## src/rtl/mc_ctrl_fsm.sv

```systemverilog
// mc_ctrl_fsm: multi-cycle MIPS control FSM with ready handshakes, wait timeout and perf counters
// Ports: CLK/RST (sync, active-high); op/func/zero from IR and ALU; imem_ready/dmem_ready handshakes;
//        datapath strobes and selects (PCWre, IRWre, RegWre, PCSrc, RegDst, WrRegDSrc, DBDataSrc,
//        ALUSrcB, ExtSel, ALUOp), memory requests, halted/fault status, instr_cnt/cycle_cnt counters.
module mc_ctrl_fsm #(
  parameter int TIMEOUT = 8,
  parameter int TO_W = 4,
  parameter int CNT_W = 32
) (
  input  logic             CLK,
  input  logic             RST,
  input  logic [5:0]       op,
  input  logic [5:0]       func,
  input  logic             zero,
  input  logic             imem_ready,
  input  logic             dmem_ready,
  output logic             imem_req,
  output logic             dmem_req,
  output logic             dmem_we,
  output logic             PCWre,
  output logic             IRWre,
  output logic             RegWre,
  output logic [1:0]       PCSrc,
  output logic [1:0]       RegDst,
  output logic             WrRegDSrc,
  output logic             DBDataSrc,
  output logic             ALUSrcB,
  output logic             ExtSel,
  output logic [3:0]       ALUOp,
  output logic             halted,
  output logic             fault,
  output logic [CNT_W-1:0] instr_cnt,
  output logic [CNT_W-1:0] cycle_cnt
);
  typedef enum logic [2:0] {S_IF, S_ID, S_EXE, S_MEM, S_WB, S_HALT, S_FAULT} state_t;
  localparam logic [TO_W-1:0] TO = TO_W'(TIMEOUT);
  state_t state, nxt;
  logic [TO_W-1:0] wcnt;
  logic rtype, is_jr, valid_r, is_addi, is_lw, is_sw, is_beq, is_j, is_jal, is_halt, legal, imm_op, alu_hold;
  logic [3:0] alu_op;
  assign rtype   = op == 6'b000000;
  assign is_jr   = rtype && func == 6'b001000;
  assign valid_r = rtype && (func == 6'b100000 || func == 6'b100010 || func == 6'b100100 ||
                             func == 6'b100101 || func == 6'b101010 || func == 6'b001000);
  assign is_addi = op == 6'b001000;
  assign is_lw   = op == 6'b100011;
  assign is_sw   = op == 6'b101011;
  assign is_beq  = op == 6'b000100;
  assign is_j    = op == 6'b000010;
  assign is_jal  = op == 6'b000011;
  assign is_halt = op == 6'b111111;
  assign legal   = valid_r | is_addi | is_lw | is_sw | is_beq | is_j | is_jal | is_halt;
  assign imm_op  = is_addi | is_lw | is_sw;
  assign alu_op  = is_beq ? 4'b0001 :
                   !rtype ? 4'b0000 :
                   func == 6'b100010 ? 4'b0001 :
                   func == 6'b100100 ? 4'b0100 :
                   func == 6'b100101 ? 4'b0101 :
                   func == 6'b101010 ? 4'b0110 : 4'b0000;
  assign alu_hold = state == S_EXE || state == S_MEM || state == S_WB;
  always_ff @(posedge CLK)
    state <= RST ? S_IF : nxt;
  // ready beats the timeout because the ready check comes first in each wait state
  always_comb begin
    nxt = state;
    case (state)
      S_IF:    nxt = imem_ready ? S_ID : (wcnt == TO ? S_FAULT : S_IF);
      S_ID:    nxt = !legal ? S_FAULT : is_halt ? S_HALT : (is_j | is_jal | is_jr) ? S_IF : S_EXE;
      S_EXE:   nxt = is_beq ? S_IF : (is_lw | is_sw) ? S_MEM : S_WB;
      S_MEM:   nxt = dmem_ready ? (is_sw ? S_IF : S_WB) : (wcnt == TO ? S_FAULT : S_MEM);
      S_WB:    nxt = S_IF;
      default: nxt = state;
    endcase
  end
  always_comb begin
    imem_req  = 1'b0;
    dmem_req  = 1'b0;
    dmem_we   = 1'b0;
    PCWre     = 1'b0;
    IRWre     = 1'b0;
    RegWre    = 1'b0;
    PCSrc     = 2'b00;
    RegDst    = 2'b00;
    WrRegDSrc = 1'b0;
    DBDataSrc = 1'b0;
    ALUSrcB   = alu_hold && imm_op;
    ExtSel    = alu_hold && imm_op;
    ALUOp     = alu_hold ? alu_op : 4'b0000;
    halted    = state == S_HALT;
    fault     = state == S_FAULT;
    case (state)
      S_IF: begin
        imem_req = 1'b1;
        IRWre    = imem_ready;
      end
      S_ID: begin
        PCWre  = is_j | is_jal | is_jr;
        PCSrc  = is_jr ? 2'b11 : (is_j | is_jal) ? 2'b10 : 2'b00;
        RegWre = is_jal;
      end
      S_EXE: begin
        PCWre = is_beq;
        PCSrc = (is_beq && zero) ? 2'b01 : 2'b00;
      end
      S_MEM: begin
        dmem_req = 1'b1;
        dmem_we  = is_sw;
        PCWre    = is_sw && dmem_ready;
      end
      S_WB: begin
        RegWre    = 1'b1;
        WrRegDSrc = 1'b1;
        PCWre     = 1'b1;
        RegDst    = rtype ? 2'b10 : 2'b01;
        DBDataSrc = is_lw;
      end
      default: ;
    endcase
  end
  // counts consecutive not-ready cycles within one IF or MEM visit
  always_ff @(posedge CLK)
    wcnt <= (RST || nxt != state) ? '0 :
            ((state == S_IF && !imem_ready) || (state == S_MEM && !dmem_ready)) ? wcnt + TO_W'(1) : wcnt;
  // halt retires without a PC load, so its entry is counted explicitly
  always_ff @(posedge CLK)
    if (RST) begin
      instr_cnt <= '0;
      cycle_cnt <= '0;
    end else begin
      if (state != S_HALT && state != S_FAULT) cycle_cnt <= cycle_cnt + CNT_W'(1);
      if (PCWre || (state == S_ID && nxt == S_HALT)) instr_cnt <= instr_cnt + CNT_W'(1);
    end
endmodule

```

## config.mk

```make
export PLATFORM = ihp-sg13g2
export DESIGN_NAME = mc_ctrl_fsm
export DESIGN_NICKNAME = d
export VERILOG_FILES = /design/src/rtl/mc_ctrl_fsm.sv
export SDC_FILE = /design/constraint.sdc
export NUM_CORES = 1
export LEC_CHECK = 0
export ABC_CLOCK_PERIOD_IN_PS = 2260
export BUFFER_PORTS_ARGS = -buffer_cell sg13g2_buf_1
export CAP_MARGIN = 10
export CORE_MARGIN = 20
export CORE_UTILIZATION = 56
export CTS_CLUSTER_DIAMETER = 200
export DETAILED_ROUTE_END_ITERATION = 8
export PLACE_DENSITY = 0.9
export SKIP_CTS_REPAIR_TIMING = 1
export SLEW_MARGIN = 20
export SYNTH_ARGS = -nofsm -noshare
export SYNTH_HDL_FRONTEND = slang
export SYNTH_SLANG_ARGS = --single-unit
```

## constraint.sdc

```tcl
create_clock -name CLK -period 2.26 [get_ports CLK]
set_input_delay 0.452 -clock CLK [delete_from_list [all_inputs] [get_ports CLK]]
set_output_delay 0.452 -clock CLK [all_outputs]
set_load 0.1 [all_outputs]
```

==> results.json, run 1 <==
{
  "reg2reg_to": "instr_cnt[26]$_SDFFE_PP0P_",
  "syn-mean-instance-area_um2": 15.61,
  "max_cap_viol_count": 0,
  "drv_fanout": 1,
  "p_clk_share_pct": 29.7,
  "core_um2": 14170,
  "antenna_found_initial": 0,
  "hold_ws_ps": 326.9,
  "syn_area_um2": 8228,
  "timing.max_slew.rel_slack_pct": 78.16,
  "p_leak_nw": 322.0,
  "hold_end": "cycle_cnt[31]$_SDFFE_PP0P_",
  "grt_usage_pct": 8.774,
  "powerDensity_nw_per_um2": 305.5,
  "dr_total_vias": 4241,
  "cp-end-kind": "output pin",
  "drt_iter0_drc": 286,
  "fin_skew_ps": 4.993,
  "final-setup-viol-count": 0,
  "synthTopCellsByArea": "dfrbpq_1, nor2_1, mux2_1, xor2_1, nor4_2",
  "avgViaCountPerCell": 5.882,
  "place.port_buffers": 99,
  "die_w_um": 161.2,
  "status": "finished with violations",
  "worst_slew_pin_slew_ps": 547.5,
  "finalNetCount": 731,
  "finalWorstSetupSlack_ps": 216.0,
  "antenna_left": 0,
  "grt_max_degree": 17,
  "r2r_slack_ps": 410,
  "ioPinCount": 101,
  "placedCellCount": 695,
  "seq_area_um2": 3478,
  "yosysSeqAreaShare_pct": 42.27,
  "crit_type": "flip-flop to output pin",
  "gp_congestion": 0.5655,
  "nFillCells": 666,
  "fmax_ghz": 0.4892,
  "p_seq_share_pct": 58.1,
  "r2r_start": "instr_cnt[1]$_SDFFE_PP0P_",
  "wl_metal2_um": 8832,
  "first_pass_iters": 4,
  "drive_above_1_share_pct": 6.657,
  "cts_tree": "done",
  "rows": 31,
  "holdPathStages": 2,
  "synth_seq_cells": 71,
  "comb_power_share_pct": 12.2,
  "yosys_warnings": 1,
  "period_needed_ps": 2044,
  "start_util_pct": 58.05,
  "wire_per_inst_um": 23.05,
  "clk_latency_ps": 330,
  "grt.overflow.total": 0,
  "hold_viol_final": 0,
  "yosys.area.top_type": "dfrbpq_1",
  "cp_max_fo": 8,
  "intPower_mw": 2.364,
  "tapCellCount": 0,
  "period_share_pct": 90.44,
  "preCtsSetupSlack_ps": 225.1,
  "r2r_cells": 7,
  "grt_pass1_vias": 4246,
  "die_h_um": 161.2,
  "slew_viol_final": 0,
  "yosysTopAreaCellShare_pct": 42.27,
  "switching_share_pct": 21.31,
  "hp-start": "cycle_cnt[31]$_SDFFE_PP0P_",
  "failed_checks": "max-fanout violations",
  "total_power_mw": 3.004,
  "clock-root-buffer": "buf_4",
  "multiInputGateArea_um2": 4249,
  "rsz0062_at_grt": "false",
  "crit_required_ps": 1810,
  "syn_inst": 527,
  "cts.path.max_buffers": 2,
  "synth.distinct_cells": 33,
  "ir_drop_mv": 3.173,
  "path_clk_slew_ps": 30,
  "fin_area_um2": 9836,
  "dp_hpwl_um": 13470,
  "stdcell_count": 721,
  "place_area_um2": 9395,
  "grt_pass1_wl_um": 26720,
  "crit_path_start_kind": "flip-flop",
  "num_antenna_cells": 0,
  "h-tree-depth": 4,
  "clock-sinks": 71,
  "numCtsBuffers": 17,
  "arrival_ps": 1590,
  "drc_errors": 0,
  "routed-wl-metal3_um": 6877,
  "worstHoldPathType": "flip-flop to flip-flop",
  "areaGrowthSynthToFinish_pct": 19.54,
  "wirelength_um": 16620,
  "wl_metal4_um": 879,
  "dieArea_um2": 25990,
  "p_sw_mw": 0.6401
}
==> synthesized netlist by cell type <==
library cell	count
a22oi_1	3
nand4_1	19
a21o_1	1
tiehi	1
xnor2_1	13
or3_1	11
and3_1	4
or2_1	6
mux2_1	25
nor4_1	8
or4_1	6
buf_16	1
inv_1	19
and4_1	11
tielo	1
a221oi_1	2
and2_1	14
nand3b_1	5
buf_8	3
xor2_1	23
nor2_1	78
o21ai_1	19
buf_4	5
dfrbpq_1	71
nand2_1	33
a21oi_1	22
nand2b_1	10
buf_2	5
nand3_1	24
nor3_1	18
nor2b_1	30
nor4_2	13
buf_1	23
==> cell usage in the layout (no fill, tap or decap), drive strengths merged, types with 21 or more instances in the layout <==
| cell type | synthesis | final |
|---|---|---|
| nand3 | 24 | 24 |
| dfrbpq | 71 | 71 |
| xor2 | 23 | 23 |
| nor4 | 21 | 21 |
| nand2 | 33 | 33 |
| a21oi | 22 | 22 |
| mux2 | 25 | 25 |
| nor2 | 78 | 78 |
| buf | 37 | 152 |
| inv | 19 | 28 |
| nor2b | 30 | 30 |
| tiehi | 1 | 71 |
==> worst max-delay path by stage <==
stage | from | to | slack [ps] | cells past startpoint
floorplan | op[1] | ExtSel | -490 | 5
global placement | func[1] | instr_cnt[30]$_SDFFE_PP0P_ | 320 | 9
detailed placement | func[1] | instr_cnt[13]$_SDFFE_PP0P_ | 230 | 9
CTS | state[2]$_SDFF_PP0_ | ExtSel | 220 | 5
global route | state[2]$_SDFF_PP0_ | ALUOp[2] | 80 | 7
finish | state[2]$_SDFF_PP0_ | ExtSel | 220 | 5
==> logic make-up after synthesis <==
group	count (synthesis)	synth area share, %
compound gates	47	5.423
simple gates	290	34.13
flops	71	42.27
xor+xnor	36	6.351
other cells	2	0.1764
mux	25	5.513
buf+inv	56	6.130
==> power groups by stage <==
stage               Sequential, mW  Clock (mW)  Combinational, mW
floorplan                     1.79           0              0.278
global placement              1.76           0              0.351
detailed placement            1.76           0              0.361
CTS                           1.75       0.908              0.362
global route                  1.75       0.959              0.393
finish                        1.75       0.892              0.366
==> critical path: stages, from the launching register on <==
cell and delay (ps):
dfrbpq_1 280, buf_2 170, nand2b_1 110, nand2b_1 210
a221oi_1 220, buf_2 270
==> layer usage <==
metal,vias up,part of all wire [%],GRT usage (%)
Metal2,1884,53,23.40
Metal3,171,41,12.65
Metal1,2179,-,-
Metal4,7,5.3,0.4032
Metal5,-,0.17,0
==> through the flow <==
step / TNS, ps / utilization [%]
2_1_floorplan: -507.1 / -
3_3_place_gp: 0 / 66.28
3_5_place_dp: 0 / 66.28
4_1_cts: 0 / 69.39
5_1_grt: 0 / 69.39
6_report: 0 / 69.39
==> state kept, by name, summed over array words and instances, names as in the netlist <==
signal and cells:
state 3, wcnt 4, instr_cnt 32, cycle_cnt 32
==> cell type report <==
type | count | area share [%]
clock inverters | 9 | 0.4981
repair buffers | 135 | 10.59
clock buffers | 17 | 3.985
tie cells | 72 | 5.313
multi-input cells | 398 | 43.20
flip-flops and latches | 71 | 35.36
inverters | 19 | 1.051
Power figures use the tool's default switching activity.
==> inputs of run 2 (changes only) <==
--- a/config.mk
+++ b/config.mk
@@ -9,10 +9,11 @@
 export BUFFER_PORTS_ARGS = -buffer_cell sg13g2_buf_1
 export CAP_MARGIN = 10
 export CORE_MARGIN = 20
-export CORE_UTILIZATION = 56
+export CORE_UTILIZATION = 57
+export CTS_BUF_LIST = sg13g2_buf_4 sg13g2_buf_8
 export CTS_CLUSTER_DIAMETER = 200
 export DETAILED_ROUTE_END_ITERATION = 8
-export PLACE_DENSITY = 0.9
+export PLACE_DENSITY = 0.91
 export SKIP_CTS_REPAIR_TIMING = 1
 export SLEW_MARGIN = 20
 export SYNTH_ARGS = -nofsm -noshare
==> run 2 against run 1 <==
  * The run still ends with max-fanout violations unresolved
  * Flip-flop and latch count stayed put
  * Critical path depth is 3 higher
  * Global-route usage hardly changed
  * Cell count stayed put
  * Setup slack better by 55 ps
  * Combinational power is 2% higher
  * Count of clock-buffer cells in the layout stayed put
  * Maximum frequency is 2.8% higher
  * Hold slack better by 3.5 ps
  * Utilization is 0.89 points higher
  * Largest power group unchanged
==> results.json, run 2 (same netlist as run 1, synthesis figures left out) <==
{
  "areaGrowthSynthToFinish_pct": 19.63,
  "cts_tree": "done",
  "drt_iter0_drc": 237,
  "cts.path.max_buffers": 2,
  "path_clk_slew_ps": 30,
  "place.port_buffers": 99,
  "crit_path_start_kind": "primary input",
  "preCtsSetupSlack_ps": 204.7,
  "routed-wl-metal3_um": 6735,
  "avgViaCountPerCell": 5.875,
  "clk_latency_ps": 330,
  "tapCellCount": 0,
  "timing.max_slew.rel_slack_pct": 81.92,
  "worst_slew_pin_slew_ps": 453.4,
  "crit_type": "primary input to output pin",
  "period_needed_ps": 1988,
  "dr_total_vias": 4236,
  "fin_skew_ps": 6.894,
  "drive_above_1_share_pct": 6.380,
  "cp_max_fo": 5,
  "max_cap_viol_count": 0,
  "rsz0062_at_grt": "false",
  "mostFrequentLayoutCells": "buf_1, nor2_1, dfrbpq_1, tiehi, nand2_1",
  "grt_pass1_wl_um": 26370,
  "dp_hpwl_um": 13310,
  "place_area_um2": 9402,
  "reg_top3": "cycle_cnt: 32 flops, instr_cnt: 32 flops, wcnt: 4 flops",
  "r2r_cells": 7,
  "fmax_ghz": 0.5029,
  "core_um2": 14010,
  "wire_per_inst_um": 23.09,
  "drc_errors": 0,
  "die_w_um": 160.2,
  "num_antenna_cells": 0,
  "slew_viol_final": 0,
  "wirelength_um": 16650,
  "wl_metal4_um": 670,
  "cp-end-kind": "output pin",
  "p_leak_nw": 311.0,
  "gp_congestion": 0.5946,
  "period_share_pct": 87.99,
  "clock-sinks": 71,
  "status": "finished with violations",
  "grt_max_degree": 17,
  "worstHoldPathType": "primary input to flip-flop",
  "grt_pass1_vias": 4105,
  "antenna_found_initial": 0,
  "first_pass_iters": 4,
  "ir_drop_mv": 4.079,
  "hold_viol_final": 0,
  "arrival_ps": 1540,
  "crit_required_ps": 1810,
  "drv_fanout": 1,
  "numCtsBuffers": 17,
  "powerDensity_nw_per_um2": 305.5,
  "start_util_pct": 58.75,
  "clock-root-buffer": "buf_4",
  "h-tree-depth": 4,
  "holdPathStages": 2,
  "final_common_cell": "buf_1",
  "finalWorstSetupSlack_ps": 271.5,
  "final-setup-viol-count": 0,
  "rows": 31,
  "grt_usage_pct": 8.796,
  "wl_metal2_um": 9239,
  "grt.overflow.total": 0,
  "dieArea_um2": 25650,
  "die_h_um": 160.2,
  "failed_checks": "max-fanout violations",
  "fin_area_um2": 9843,
  "finalNetCount": 731,
  "antenna_left": 0,
  "ioPinCount": 101
}
## run 2: changes by cell type in the layout (fill, tap and decap cells not counted)
| cell | change |
|---|---|
| buf_4 | +2 |
| buf_1 | +2 |
| buf_2 | -4 |
## run 2: metal layers
| metal | part of all wire [%] | global-route usage [%] |
|---|---|---|
| Metal5 | 0 | 0 |
| Metal4 | 4.0 | 0.08823 |
| Metal3 | 40 | 11.94 |
| Metal2 | 56 | 24.76 |
## run 2: final timing paths
| path | end | startpoint | slack (ps) |
|---|---|---|---|
| worst max-delay path | ALUOp[2] | op[0] | 270 |
| worst min-delay path | state[1]$_SDFF_PP0_ | RST | 330 |
| worst max register to register | instr_cnt[26]$_SDFFE_PP0P_ | instr_cnt[1]$_SDFFE_PP0P_ | 280 |
| worst min register to register | instr_cnt[4]$_SDFFE_PP0P_ | instr_cnt[4]$_SDFFE_PP0P_ | 340 |
## run 2: through the flow
step                      utilization, %  std cells  hold WS (ps)  setup TNS (ps)  power (mW)
after global placement             67.13        695         311.2               0       2.115
final                              70.28        721         330.4               0       3.007
after floorplan                        -        597         327.3          -507.1       2.071
after CTS                          70.28        721         321.2               0       3.021
after detailed placement           67.13        695         328.7               0       2.128
after global routing               70.28        721         321.6               0       3.106
## run 2: report_power, final
| group | internal (mW) | total (mW) | switching [mW] |
|---|---|---|---|
| clock network | 0.545 | 0.891 | 0.346 |
| logic | 0.0930 | 0.373 | 0.279 |
| registers | 1.73 | 1.74 | 0.0160 |
| total | 2.37 | 3.01 | 0.642 |
## run 2: cell type report
cell class              count  area (µm²)
multi-input cells         398        4249
flip-flops and latches     71        3478
inverters                  19       103.4
repair buffers            135        1049
clock buffers              17       391.9
tie cells                  72       522.5
clock inverters             9       48.99
fillers                   644        4162
## run 2: critical path, cell delays in order
cell and delay, ps:
buf_1 100, nor4_2 220, buf_1 160, nand2_1 120, nor2_1 110, o21ai_1 90
a21oi_1 90, buf_4 180
==> inputs of run 3 (changes only) <==
--- a/config.mk
+++ b/config.mk
@@ -6,14 +6,14 @@
 export NUM_CORES = 1
 export LEC_CHECK = 0
 export ABC_CLOCK_PERIOD_IN_PS = 2260
-export BUFFER_PORTS_ARGS = -buffer_cell sg13g2_buf_1
+export BUFFER_PORTS_ARGS = -buffer_cell sg13g2_buf_2
 export CAP_MARGIN = 10
 export CORE_MARGIN = 20
 export CORE_UTILIZATION = 57
 export CTS_BUF_LIST = sg13g2_buf_4 sg13g2_buf_8
 export CTS_CLUSTER_DIAMETER = 200
 export DETAILED_ROUTE_END_ITERATION = 8
-export PLACE_DENSITY = 0.91
+export PLACE_DENSITY = 0.93
 export SKIP_CTS_REPAIR_TIMING = 1
 export SLEW_MARGIN = 20
 export SYNTH_ARGS = -nofsm -noshare
==> run 3 against run 2 <==
  * The run still ends with max-fanout violations unresolved
  * Cell count is 0.14% higher
  * Die area did not move
  * Flip-flop and latch count unchanged
  * Clock power about the same
  * Via count grew 0.35%
  * Utilization increased by 0.87 points
  * Clock skew shrank 3.3 ps
  * Final area is 1.2% higher
==> results.json, run 3 (same netlist as run 1, synthesis figures left out) <==
{
  "period_needed_ps": 2015,
  "ioPinCount": 101,
  "num_antenna_cells": 0,
  "rows": 31,
  "finalWorstSetupSlack_ps": 245.4,
  "drt_iter0_drc": 254,
  "grt.overflow.total": 0,
  "die_w_um": 160.2,
  "slowest_delay_ps": 230,
  "place_area_um2": 9524,
  "core_um2": 14010,
  "antenna_left": 0,
  "rsz0062_at_grt": "false",
  "areaGrowthSynthToFinish_pct": 21.10,
  "grt_usage_pct": 9.049,
  "dr_total_vias": 4251,
  "cp_max_fo": 6,
  "fin_area_um2": 9965,
  "failed_checks": "max-fanout violations",
  "gp_congestion": 0.6033,
  "max_cap_viol_count": 0,
  "total_power_mw": 3.013,
  "crit_chain": "buf_1 -> nand2b_1 -> nand2b_1 -> inv_1 -> o21ai_1 -> a21oi_1 -> buf_2",
  "cts_tree": "done",
  "critPathBufInv": 3,
  "crit_required_ps": 1810,
  "wirelength_um": 16760,
  "worst_slew_pin_slew_ps": 544.0,
  "antenna_found_initial": 0,
  "dp_hpwl_um": 13240,
  "place.port_buffers": 99,
  "numCtsBuffers": 17,
  "hold_viol_final": 0,
  "crit_type": "flip-flop to output pin",
  "wire_per_inst_um": 23.22,
  "p_leak_nw": 307.7,
  "cts.path.max_buffers": 2,
  "clk_latency_ps": 340,
  "preCtsSetupSlack_ps": 151.4,
  "start_util_pct": 58.75,
  "reg_top3": "cycle_cnt: 32 flops, instr_cnt: 32 flops, wcnt: 4 flops",
  "final_util_pct": 71.15,
  "crit_family": "buffers and inverters",
  "path_clk_slew_ps": 30,
  "cp-end-kind": "output pin",
  "finalNetCount": 732,
  "final_common_cell": "buf_2",
  "avgViaCountPerCell": 5.888,
  "mostFrequentLayoutCells": "buf_2, nor2_1, dfrbpq_1, tiehi, buf_1",
  "drive_above_1_share_pct": 18.42,
  "grt_max_degree": 17,
  "dieArea_um2": 25650,
  "powerDensity_nw_per_um2": 302.3,
  "fmax_ghz": 0.4964,
  "drv_fanout": 1,
  "r2r_slack_ps": 350,
  "fin_tns_setup_ps": 0,
  "timing.max_slew.rel_slack_pct": 78.30,
  "drc_errors": 0,
  "grt_pass1_vias": 4171,
  "die_h_um": 160.2,
  "ir_drop_mv": 3.535,
  "path_common_cell": "nand2b_1",
  "slew_viol_final": 0,
  "clock-sinks": 71,
  "final-setup-viol-count": 0,
  "crit_path_start_kind": "flip-flop",
  "tapCellCount": 0,
  "period_share_pct": 89.14,
  "cp_slowest_cell": "nand2b_1",
  "status": "finished with violations",
  "first_pass_iters": 4,
  "h-tree-depth": 4,
  "grt_pass1_wl_um": 26940,
  "clock-root-buffer": "buf_4",
  "fin_skew_ps": 3.612,
  "worstHoldPathType": "primary input to flip-flop",
  "arrival_ps": 1560
}
[run 3: changes by cell type in the layout (fill, tap and decap cells not counted), sizes merged]
cell / before / now
buf: 152 / 153
[run 3: layout make-up]
class	instances	area, µm²
multi-input cells	398	4249
inverters	19	103.4
clock inverters	9	48.99
tie cells	72	522.5
flip-flops and latches	71	3478
fillers	645	4041
clock buffers	17	391.9
repair buffers	136	1170
[run 3: worst register-to-register path: stages (launching register included)]
cell and delay [ps]:
dfrbpq_1 260, and4_1 210, nand4_1 200, or3_1 270
or4_1 280, buf_1 190, nor3_1 170, mux2_1 200
[run 3: per-stage QoR]
step / std cells / hold slack [ps]
after floorplan: 597 / 327.3
after global placement: 696 / 315.7
after detailed placement: 696 / 323.9
after CTS: 722 / 303.7
after global routing: 722 / 295.9
final: 722 / 308.5
[run 3: routing by layer]
layer / wire length [µm] / up-vias / global-route usage (%)
Metal5: 9 / - / 0
Metal3: 6937 / 135 / 12.84
Metal2: 9131 / 1935 / 24.78
Metal4: 683 / 2 / 0.05294
Metal1: - / 2179 / -
[run 3: power by group]
part | internal, mW | switching [mW]
combinational | 0.0986 | 0.276
sequential | 1.73 | 0.0167
clock | 0.545 | 0.348
total | 2.37 | 0.641
[run 3: final timing paths]
check	startpoint	cells past startpoint	to
setup reg to reg	instr_cnt[1]$_SDFFE_PP0P_	7	instr_cnt[23]$_SDFFE_PP0P_
setup / recovery	state[2]$_SDFF_PP0_	7	ALUOp[2]
hold reg to reg	cycle_cnt[31]$_SDFFE_PP0P_	2	cycle_cnt[31]$_SDFFE_PP0P_
hold / removal	RST	2	cycle_cnt[6]$_SDFFE_PP0P_
